--- src/rtl/uart_pkg.sv ---
// Shared types and constants for the UART transmit arbiter and uart_tx.
// Optional build macro: UART_ARB_HEADER_EN. When it is defined, the arbiter
// sends one requester-index byte ahead of every message.
package uart_pkg;

  // Byte width used by uart_tx; the arbiter data path must match it.
  localparam int unsigned UART_DATA_WIDTH = 8;

  // Arbiter message states. HDR is only entered when UART_ARB_HEADER_EN is defined.
  typedef enum logic [2:0] {
    IDLE  = 3'd0,
    HDR   = 3'd1,
    FETCH = 3'd2,
    SEND  = 3'd3,
    WAIT  = 3'd4
  } arb_state_t;

endpackage

--- src/rtl/uart_rr_pick.sv ---
// Combinational round-robin picker: returns the first asserted request found
// by scanning upward from rr_ptr with wrap at N_REQ. This also handles an
// N_REQ that is not a power of 2.
module uart_rr_pick #(
  parameter  int unsigned N_REQ = 4,
  localparam int unsigned IDX_W = $clog2(N_REQ)
) (
  input  logic [N_REQ-1:0] req,
  input  logic [IDX_W-1:0] rr_ptr,
  output logic             found,
  output logic [IDX_W-1:0] idx
);

  // Scan candidates rr_ptr, rr_ptr+1, ... mod N_REQ; the first hit wins.
  always_comb begin
    int unsigned cand;
    cand  = 0;
    found = 1'b0;
    idx   = '0;
    for (int unsigned k = 0; k < N_REQ; k++) begin
      cand = (32'(rr_ptr) + k) % N_REQ;
      if (!found && req[IDX_W'(cand)]) begin
        found = 1'b1;
        idx   = IDX_W'(cand);
      end
    end
  end

endmodule

--- src/rtl/uart_tx_arbiter.sv ---
// Shares one uart_tx serializer among N_REQ byte-stream requesters, using
// round-robin arbitration at message granularity. The grant is held from the
// owner's first byte until its last byte has fully left the line (tx_done).
// Optional build macro: UART_ARB_HEADER_EN. When it is defined, each message
// is prefixed on the line with one byte that carries the requester index.
module uart_tx_arbiter
  import uart_pkg::*;
#(
  parameter  int unsigned N_REQ      = 4,
  parameter  int unsigned DATA_WIDTH = UART_DATA_WIDTH,
  localparam int unsigned IDX_W      = $clog2(N_REQ)
) (
  input  logic                        clk,
  input  logic                        reset,
  input  logic [N_REQ-1:0]            req_valid,
  input  logic [N_REQ*DATA_WIDTH-1:0] req_data,
  input  logic [N_REQ-1:0]            req_last,
  output logic [N_REQ-1:0]            req_ready,
  output logic                        tx_valid,
  output logic [DATA_WIDTH-1:0]       tx_data,
  input  logic                        tx_ready,
  input  logic                        tx_done,
  output logic [IDX_W-1:0]            grant,
  output logic                        busy
);

  arb_state_t            state;
  logic [IDX_W-1:0]      rr_ptr;
  logic [DATA_WIDTH-1:0] hold_data;
  logic                  hold_last;

  logic                  pick_found;
  logic [IDX_W-1:0]      pick_idx;
  logic                  own_valid;
  logic [DATA_WIDTH-1:0] own_data;
  logic                  own_last;
  logic [IDX_W-1:0]      next_ptr;

  // One-hot ready vector for a given owner index.
  function automatic logic [N_REQ-1:0] onehot(input logic [IDX_W-1:0] sel);
    return N_REQ'(1) << sel;
  endfunction

  // Round-robin choice among the current requests, starting at rr_ptr.
  uart_rr_pick #(
    .N_REQ (N_REQ)
  ) u_pick (
    .req    (req_valid),
    .rr_ptr (rr_ptr),
    .found  (pick_found),
    .idx    (pick_idx)
  );

  // Select the current owner's valid, byte and last flag.
  always_comb begin
    own_valid = 1'b0;
    own_data  = '0;
    own_last  = 1'b0;
    for (int i = 0; i < int'(N_REQ); i++) begin
      if (grant == IDX_W'(i)) begin
        own_valid = req_valid[i];
        own_data  = req_data[i*DATA_WIDTH +: DATA_WIDTH];
        own_last  = req_last[i];
      end
    end
  end

  // The served requester drops to lowest priority. The wrap is explicit so that
  // an N_REQ that is not a power of 2 works.
  always_comb begin
    next_ptr = grant + IDX_W'(1);
    if (grant == IDX_W'(N_REQ - 1)) next_ptr = '0;
  end

  // The byte on the line is the held byte; it stays stable while tx_valid is high.
  assign tx_data = hold_data;

  // Message FSM with registered outputs.
  always_ff @(posedge clk) begin
    if (reset) begin
      state     <= IDLE;
      grant     <= '0;
      rr_ptr    <= '0;
      busy      <= 1'b0;
      req_ready <= '0;
      tx_valid  <= 1'b0;
      hold_data <= '0;
      hold_last <= 1'b0;
    end else begin
      case (state)
        IDLE: begin
          if (pick_found) begin
            grant <= pick_idx;
            busy  <= 1'b1;
`ifdef UART_ARB_HEADER_EN
            state <= HDR;
`else
            state     <= FETCH;
            req_ready <= onehot(pick_idx);
`endif
          end
        end
`ifdef UART_ARB_HEADER_EN
        HDR: begin
          hold_data <= DATA_WIDTH'(grant);
          hold_last <= 1'b0;
          tx_valid  <= 1'b1;
          state     <= SEND;
        end
`endif
        FETCH: begin
          if (own_valid) begin
            hold_data <= own_data;
            hold_last <= own_last;
            req_ready <= '0;
            tx_valid  <= 1'b1;
            state     <= SEND;
          end
        end
        SEND: begin
          if (tx_ready) begin
            tx_valid <= 1'b0;
            state    <= WAIT;
          end
        end
        WAIT: begin
          if (tx_done) begin
            if (hold_last) begin
              state  <= IDLE;
              busy   <= 1'b0;
              rr_ptr <= next_ptr;
            end else begin
              state     <= FETCH;
              req_ready <= onehot(grant);
            end
          end
        end
        default: begin
          state     <= IDLE;
          busy      <= 1'b0;
          req_ready <= '0;
          tx_valid  <= 1'b0;
        end
      endcase
    end
  end

endmodule

--- config.mk ---
export PLATFORM = ihp-sg13g2
export DESIGN_NAME = uart_tx_arbiter
export DESIGN_NICKNAME = d
export VERILOG_FILES = /design/src/rtl/uart_pkg.sv /design/src/rtl/uart_rr_pick.sv /design/src/rtl/uart_tx_arbiter.sv
export SDC_FILE = /design/constraint.sdc
export NUM_CORES = 1
export LEC_CHECK = 0
export ABC_AREA = 1
export ABC_CLOCK_PERIOD_IN_PS = 1300
export BUFFER_PORTS_ARGS = -buffer_cell sg13g2_buf_2
export CORE_ASPECT_RATIO = 1.5
export CORE_MARGIN = 35
export CORE_UTILIZATION = 47
export DETAILED_ROUTE_END_ITERATION = 16
export GPL_TIMING_DRIVEN = 0
export PLACE_DENSITY = 0.76
export SKIP_CTS_REPAIR_TIMING = 1
export SLEW_MARGIN = 0
export SYNTH_ARGS = -nofsm -noshare
export SYNTH_HDL_FRONTEND = slang
export SYNTH_SLANG_ARGS = --single-unit
--- constraint.sdc ---
create_clock -name clk -period 1.3 [get_ports clk]
set_input_delay 0.065 -clock clk [delete_from_list [all_inputs] [get_ports clk]]
set_output_delay 0.065 -clock clk [all_outputs]
set_load 0.005 [all_outputs]
==> impl_metrics.toml, run 1 <==
[run_status]
status = "complete, no violations"

[die]
dieWidth_um = 132
rows = 23
floorplan.die.height_um = 163
ioPinCount = 60
floorplan.tapcells = 0
coreArea_um2 = 5380
dieArea_um2 = 21600
initial_utilization_pct = 50.7

[synth]
library_cell_occupying_the_most_area_in_the_post_synthesis_netlist = "dfrbpq_1"
synth_cell_types = 24
postSynthRegisterBits = 22
post_synth_instance_area_um2 = 2730
yosys.area.top_type_share_pct = 39.5
synth_top_cells_by_area = "dfrbpq_1 39%, nand2_1 11%, nor2_1 9.8%"
synth_sequential_area_ratio_pct = 39.5
yosys_warnings = 1
synthesis.area_per_instance_um2 = 12.5
synth_cells = 218

[detailed_routing]
via_count = 1743
detail-route-antenna-nets = 0
drt_total_wl_um = 8000
remaining_drc_errors = 0
avgRoutedWirePerCell_um = 24.4
firstDrtPassIters = 4
first_iter_violations = 125
post_drt_via_cell_ratio = 5.31

[global_routing]
grt_start_max_net_pins = 9
antenna_found_initial = 0
first_global_vias = 1576
grt_overflow_total = 0
global_route.usage.total_pct = 4.84
first_pass_grt_wire_length_um = 11200

[finish]
final.fill_count = 307
nets = 372
drive_gt1_share_pct = 30.5
antenna_cells = 0
area.growth.synth_to_final_pct = 39.3
design_area_um2 = 3800

[clocking]
cts_max_level = 2
number_of_clock_sinks = 22
ctsRootBufferMaster = "buf_4"
clock_tree_from_tritoncts = "built"
clock_pin_slew_on_the_worst_setup_and_hold_paths_ps = 50
clock_tree.buffer_depth = 2
cts_made_buffers = 5
clk_latency_ps = 190

[run]
max_cap_violations = 0

[sta]
achievable_freq_mhz = 770
final-max-slew-violation-count = 0
timing.final.crit_period_ps = 1300
hold-worst-slack_ps = 92.1
timing.final.setup_violations = 0
report.final.hold_viol_count = 0
grt_setup_unrepaired = "true"
tightestPinTransition_ps = 257
min_period_over_period_pct = 99.9
worst_slew_margin_rel_pct = 89.8
skew_ps = 5.28
drv_fanout = 0

[place]
post_dp_cell_area_um2 = 3480
dp.final_hpwl_um = 6680
buffers_added_on_ports = 59
finalWeightedCongestion = 0.545

[critical_path]
cp-start-kind = "flop"
cp.required_ps = 1360
r2r-start = "rr_ptr[0]"
worstSetupEndpointType = "flop"
worst-path-max-fanout = 3
timing.critical_path.arrival_ps = 1360
critical_path_class = "reg -> reg"
worst_setup_path_startpoint = "rr_ptr[0]"

[power]
leak_uw = 0.115
p_total_uw = 1770
peakVddDrop_mv = 6.20
power_density_nw_per_um2 = 466

[min_path]
hp-class = "in -> reg"
min-delay-start = "reset"
stage by stage:
| stage | TNS [ps] | utilization (%) | worst slack [ps] | std cells |
|---|---|---|---|---|
| 6_report | 0 | 70.7 | 1.39 | 328 |
| 3_3_place_gp | -476 | 63.5 | -73.9 | 298 |
| 5_1_grt | -336 | 70.7 | -104 | 328 |
| 4_1_cts | -2500 | 66.3 | -211 | 314 |
| 2_1_floorplan | 0 | - | 164 | 239 |
| 3_5_place_dp | -2160 | 64.7 | -191 | 307 |
report_power, final:
group	internal, uW	switching (uW)
Sequential	1000	27.6
Combinational	193	247
Clock	146	154
Total	1340	429
synthesized netlist by cell type, drive strengths merged:
| cell | n |
|---|---|
| inv | 21 |
| nand3 | 9 |
| xor2 | 1 |
| buf | 6 |
| nor2 | 40 |
| a21oi | 30 |
| dfrbpq | 22 |
| nor2b | 4 |
| tiehi | 1 |
| nand2 | 49 |
| nand2b | 3 |
| nand4 | 1 |
| a22oi | 18 |
| nor3 | 4 |
| xnor2 | 1 |
| o21ai | 8 |
critical path, cell delays in order (launching register included):
cell      delay, ps
dfrbpq_1        190
buf_8            80
buf_8            70
xnor2_1         130
nand2_2          70
inv_2            30
nor2_2           80
nand2_1          70
nand3_1          40
nand3_1         150
a21oi_2         120
nand2_1          60
a21oi_1          60
cell families (layout without fill, tap and decap cells):
family | count (synthesis) | after routing | synth area share [%]
xor gates and xnor gates | 2 | 2 | 1.06
other | 1 | 22 | 0.266
DFF | 22 | 22 | 39.5
buffers and inverters | 27 | 116 | 6.65
AOI/OAI and AO/OA | 56 | 56 | 20.0
and+or+nand+nor | 110 | 110 | 32.6
placed cells by master (no fill, tap or decap):
cell | netlist | routed
buf_8 | 1 | 3
inv_8 | 0 | 1
nor2_1 | 37 | 32
a21oi_1 | 29 | 29
xor2_1 | 1 | 1
inv_1 | 19 | 20
nand4_1 | 1 | 1
o21ai_1 | 8 | 8
nand3_1 | 9 | 9
xnor2_1 | 1 | 1
buf_1 | 5 | 23
nand2_2 | 6 | 12
dfrbpq_1 | 22 | 20
nor2_2 | 3 | 8
buf_2 | 0 | 60
buf_16 | 0 | 1
nor3_1 | 3 | 3
nor3_2 | 1 | 1
nand2b_1 | 1 | 1
a21oi_2 | 1 | 1
tiehi | 1 | 22
nand2b_2 | 2 | 2
nor2b_2 | 0 | 1
inv_2 | 1 | 2
nand2_1 | 43 | 37
dfrbpq_2 | 0 | 2
buf_4 | 0 | 6
nor2b_1 | 4 | 3
a22oi_1 | 18 | 18
area by class of cell:
class                   count  area (um^2)  share of cell area (%)
multi-input cells         168         1510                    39.6
flip-flops and latches     22         1080                    28.4
repair buffers             82          782                    20.6
tie cells                  22          160                    4.20
inverters                  21          131                    3.43
clock buffers               5         72.6                    1.91
plain buffers               6         59.9                    1.57
clock inverters             2         10.9                   0.286
state kept, by name, indices dropped and copies added, names as in the netlist:
signal,cells
busy,1
grant,2
hold_last,1
req_ready,4
rr_ptr,2
state,3
tx_data,8
tx_valid,1
routing by layer:
metal	wire, um	vias up	GRT usage, %	part of all wire [%]
Metal2	4930	757	14.0	62
Metal1	-	938	-	-
Metal5	0	-	0	0
Metal3	2840	48	6.28	35
Metal4	241	0	0	3.0
worst paths after layout:
path	endpoint	slack, ps	cells after the start
worst max-delay path	req_ready[3]	1	12
worst min-delay path	rr_ptr[0]	90	4
worst max register to register	req_ready[3]	1	12
worst min register to register	req_ready[1]	300	2
Power figures use the tool's default switching activity.
==> run 2, diff against run 1 <==
PLACE_DENSITY = 0.75   (was 0.76)
SYNTH_HIERARCHICAL = 1   (was unset)
==> run 2 against run 1 <==
The flow now finishes with violations (setup timing). Critical path depth increased by 1. Global-route usage is 0.16 points lower. Worst setup slack worse by 66 ps. Sequential share of layout area is 0.22 points lower. Area after synthesis is 6.4% higher. Non-clock buffer count is 12 lower. Clock skew down 0.50 ps. Register-to-register slack lost 70 ps. Cell area is 0.62% higher. Critical path type unchanged. Highest routed layer unchanged.
==> impl_metrics.toml, run 2 <==
[power]
leak_uw = 0.143
peakVddDrop_mv = 7.81
power_density_nw_per_um2 = 473
p_total_uw = 1810

[critical_path]
path_common_cell = "nand2_2"
timing.critical_path.arrival_ps = 1430
worst_path_dominant_cell_family = "simple AND/OR/NAND/NOR gates"
cp.required_ps = 1370
cpPeakStageDelay_ps = 230
worstSetupEndpointType = "flop"
critical_path_class = "reg -> reg"
worst-path-max-fanout = 8
critical_path.slowest_cell = "dfrbpq_2"
worst-path-buf-inv = 2
critical_path.cell_chain = "buf_16, inv_8, nand2_2, nand2_2, nor2_2, nand4_1, nand3_1, nor2_1, a21oi_2, nand3_1, nand2_1, nand2_2, nor2_2"
cp-start-kind = "flop"

[synth]
synth_commonest_cells = "50 x nand2_1, 28 x inv_1, 23 x o21ai_1, 22 x dfrbpq_1, 21 x nor2_1"
post_synth_instance_area_um2 = 2910
yosys.area.top_type_share_pct = 37.1
synth_cell_types = 27
synthesis.area_per_instance_um2 = 12.7
synth_cells = 228
library_cell_occupying_the_most_area_in_the_post_synthesis_netlist = "dfrbpq_1"
synth_top_cells_by_area = "dfrbpq_1 37%, nand2_1 12%, o21ai_1 7.2%"
synthMostInstantiatedCell = "nand2_1"
yosys_most_used_dff = "dfrbpq_1"
synth_sequential_area_ratio_pct = 37.1
yosys_warnings = 4
postSynthRegisterBits = 22

[detailed_routing]
post_drt_via_cell_ratio = 5.13
first_iter_violations = 145
detail-route-antenna-nets = 0
avgRoutedWirePerCell_um = 23.6
remaining_drc_errors = 0
firstDrtPassIters = 4
drt_total_wl_um = 7690
via_count = 1672

[global_routing]
first_pass_grt_wire_length_um = 11400
global_route.usage.total_pct = 4.68
grt_overflow_total = 0
antenna_found_initial = 0
first_global_vias = 1650
grt_start_max_net_pins = 9

[sta]
worst_slew_margin_rel_pct = 90.9
setup_ws_ps = -64.5
timing.final.crit_period_ps = 1360
final-max-slew-violation-count = 0
tns_ps = -211
drv_fanout = 0
min_period_over_period_pct = 105
grt_setup_unrepaired = "true"
skew_ps = 4.77
tightestPinTransition_ps = 228
timing.final.setup_violations = 4
hold-worst-slack_ps = 39.2
achievable_freq_mhz = 733
report.final.hold_viol_count = 0

[clocking]
cts_max_level = 2
clock_tree.buffer_depth = 2
cts_made_buffers = 5
clock_tree_from_tritoncts = "built"
clk_latency_ps = 190
ctsRootBufferMaster = "buf_4"
clock_pin_slew_on_the_worst_setup_and_hold_paths_ps = 50
number_of_clock_sinks = 22

[die]
dieWidth_um = 134
coreArea_um2 = 5790
initial_utilization_pct = 50.2
dieArea_um2 = 22300
rows = 24
floorplan.die.height_um = 166
floorplan.tapcells = 0
ioPinCount = 60

[finish]
final_core_utilization_pct = 66.1
area.growth.synth_to_final_pct = 31.7
drive_gt1_share_pct = 32.5
antenna_cells = 0
layout_common_cells = "61 x buf_2, 46 x nand2_1, 29 x inv_1"
largest_register_ffs = 8
final_common_cell = "buf_2"
nets = 370

[run]
max_cap_violations = 0

[place]
finalWeightedCongestion = 0.563
buffers_added_on_ports = 59
dp.final_hpwl_um = 6540

[run_status]
violations_in_the_final_reports = "setup timing"
status = "complete, but fails checks"

[min_path]
hp-class = "in -> reg"
## run 2: changes by cell type in the layout (fill, tap and decap cells not counted), sizes merged, moves of 9 or more
cell / change
nand2: +11
buf: -12
o21ai: +15
inv: +9
a22oi: -16
nor2: -12
a21oi: -10
## run 2: worst register-to-register path: cells and delay by family, from the launching register on
| kind | cells | stage delay [ps] |
|---|---|---|
| simple gates | 10 | 830 |
| flops | 1 | 230 |
| buf+inv | 2 | 120 |
| compound gates | 1 | 70 |
## run 2: through the flow
stage               instances  cell area (um^2)  setup WS, ps
finish                    326              3830         -64.5
global route              326              3830          -192
CTS                       322              3730          -363
detailed placement        315              3650          -345
global placement          308              3590         -42.9
floorplan                 249              3060          87.2
## run 2: cells by family after synthesis
family / count (synthesis) / synth area share, %
AND/OR/NAND/NOR: 114 / 32.6
AO/OA/AOI/OAI: 53 / 18.5
buffers and inverters: 36 / 10.5
flip-flops: 22 / 37.1
XOR/XNOR: 2 / 0.999
other: 1 / 0.250
## run 2: worst paths after layout
kind             endpoint          from  cells after the start  slack (ps)
max          req_ready[2]     rr_ptr[0]                     13         -60
min              state[2]         reset                      2          40
max reg2reg  req_ready[2]     rr_ptr[0]                     13         -60
min reg2reg  req_ready[1]  req_ready[1]                      2         300
## run 2: where the power goes
part / switching [uW] / internal (uW)
clock: 150 / 146
sequential: 31.3 / 1020
combinational: 259 / 206
## run 2: layout make-up
class	instances	area [um^2]
timing repair buffer	71	695
multi-input combinational	169	1550
clock buffer	5	72.6
tie	22	160
buffer	5	83.5
inverter	30	180
clock inverter	2	10.9
fill	316	1960
sequential	22	1080
## run 2: metal layers
layer	vias up	wire, um	global-route usage (%)
Metal1	936	-	-
Metal2	704	4340	11.9
Metal3	32	3210	7.23
Metal4	0	129	0
Metal5	-	0	0
==> run 3, diff against run 2 <==
HOLD_SLACK_MARGIN = 0.12   (was unset)
SKIP_CTS_REPAIR_TIMING = unset   (was 1)
==> run 3 against run 2 <==
The run still ends with setup timing unresolved. Critical path depth shrank 1. Worst setup slack gained 47 ps. Cell area grew 3.6%. Critical endpoint unchanged. Die area is the same. Via count grew 1.4%. Sequential power is essentially flat. Highest routed layer unchanged. First-iteration DRC count shrank 24%. Sequential share of layout area shrank 0.93 points. Hold slack gained 100 ps. Clock skew is essentially flat. Combinational power grew 3%. Critical path type unchanged.
==> impl_metrics.toml, run 3 (synthesized netlist as in run 2, its figures left out) <==
[run_status]
status = "complete, but fails checks"
violations_in_the_final_reports = "setup timing"

[critical_path]
worstSetupEndpointType = "flop"
worst_setup_path_startpoint = "rr_ptr[0]"
worst-path-max-fanout = 8
critical_path_class = "reg -> reg"
r2r-start = "rr_ptr[0]"
timing.critical_path.arrival_ps = 1390
cp-start-kind = "flop"
cp.required_ps = 1370

[place]
buffers_added_on_ports = 59
dp.final_hpwl_um = 6540
post_dp_cell_area_um2 = 3650
finalWeightedCongestion = 0.563

[sta]
tightestPinTransition_ps = 220
final-max-slew-violation-count = 0
timing.final.crit_period_ps = 1320
skew_ps = 4.44
worst_slew_margin_rel_pct = 91.2
drv_fanout = 0
achievable_freq_mhz = 759
timing.final.setup_violations = 3
report.final.hold_viol_count = 0
setup_ws_ps = -17.9
tns_ps = -48.9
grt_setup_unrepaired = "true"
min_period_over_period_pct = 101

[clocking]
clock_tree.buffer_depth = 2
clock_tree_from_tritoncts = "built"
clock_pin_slew_on_the_worst_setup_and_hold_paths_ps = 50
ctsRootBufferMaster = "buf_4"
cts_max_level = 2
number_of_clock_sinks = 22
cts_made_buffers = 5
clk_latency_ps = 190

[detailed_routing]
post_drt_via_cell_ratio = 5.06
detail-route-antenna-nets = 0
remaining_drc_errors = 0
via_count = 1695
avgRoutedWirePerCell_um = 23.6
first_iter_violations = 110
firstDrtPassIters = 4
drt_total_wl_um = 7890

[finish]
antenna_cells = 0
layout_common_cells = "60 x buf_2, 45 x nand2_1, 28 x inv_1"
nets = 379
area.growth.synth_to_final_pct = 36.5
design_area_um2 = 3970
final_common_cell = "buf_2"
drive_gt1_share_pct = 31.9
final.fill_count = 305
largest_register_ffs = 8

[min_path]
hp-class = "in -> reg"
min-delay-start = "req_last[0]"

[die]
rows = 24
dieWidth_um = 134
floorplan.die.height_um = 166
coreArea_um2 = 5790
dieArea_um2 = 22300
floorplan.tapcells = 0
initial_utilization_pct = 50.2
ioPinCount = 60

[global_routing]
first_pass_grt_wire_length_um = 11700
antenna_found_initial = 0
grt_start_max_net_pins = 9
grt_overflow_total = 0
first_global_vias = 1691
global_route.usage.total_pct = 4.78

[power]
leak_uw = 0.139
power_density_nw_per_um2 = 460
peakVddDrop_mv = 8.14

[run]
max_cap_violations = 0
## run 3: cell types whose count changed in the layout (fill, tap and decap cells not counted), sizes merged
cell         before  now
dlygate4sd3       0    7
buf              81   83
## run 3: report_power, final
| part | internal (uW) | total, uW | switching [uW] |
|---|---|---|---|
| sequential | 1020 | 1050 | 31.6 |
| combinational | 221 | 479 | 258 |
| clock | 146 | 295 | 148 |
| total | 1390 | 1820 | 438 |
## run 3: final cells by class
| class | count | area, um^2 | share of cell area, % |
|---|---|---|---|
| clock buffers | 5 | 72.6 | 1.83 |
| tie cells | 22 | 160 | 4.03 |
| repair buffers | 80 | 831 | 21.0 |
| inverters | 30 | 181 | 4.57 |
| flip-flops and latches | 22 | 1080 | 27.3 |
| multi-input cells | 169 | 1550 | 39.0 |
| clock inverters | 2 | 10.9 | 0.274 |
| plain buffers | 5 | 83.5 | 2.10 |
## run 3: metal layers
metal	vias up	global-route usage, %	routed length [um]	share of wire [%]
Metal5	-	0	0	0
Metal4	0	0.138	291	3.7
Metal1	957	-	-	-
Metal3	34	7.15	3220	41
Metal2	704	12.3	4380	55
## run 3: worst max-delay path, cell delays in order, from the launching register on
cell	delay (ps)
dfrbpq_2	220
buf_16	90
xnor2_1	140
nor2_2	90
nor2_2	70
nand2_2	50
nand2_2	40
a21oi_2	60
o21ai_1	160
nand3_1	100
nand2_1	70
nand2_2	60
nor2_2	60
## run 3: worst paths after layout
path         slack [ps]           end  cells after the start
max reg2reg         -20  req_ready[2]                     12
max                 -20  req_ready[2]                     12
min reg2reg         300  req_ready[1]                      2
min                 140     hold_last                      3
## run 3: what timing repair did
item / 4_1_cts / 5_1_grt
gates resized for setup: 13 / 12
hold buffers: 6 / 1
pin swaps: 11 / 4
setup buffers: 7 / 0
hold endpoints to repair: 7 / 1
setup endpoints to repair: 20 / 16
## run 3: per-stage QoR
stage | std cells | setup slack, ps | total power, uW | util, % | hold slack [ps]
after floorplan | 249 | 87.2 | 1310 | - | 118
after global placement | 308 | -42.9 | 1480 | 62.1 | 230
after detailed placement | 315 | -345 | 1500 | 62.9 | 236
after CTS | 334 | -3.59 | 1820 | 67.3 | 121
after global routing | 335 | -160 | 1920 | 68.5 | 152
final | 335 | -17.9 | 1820 | 68.5 | 143
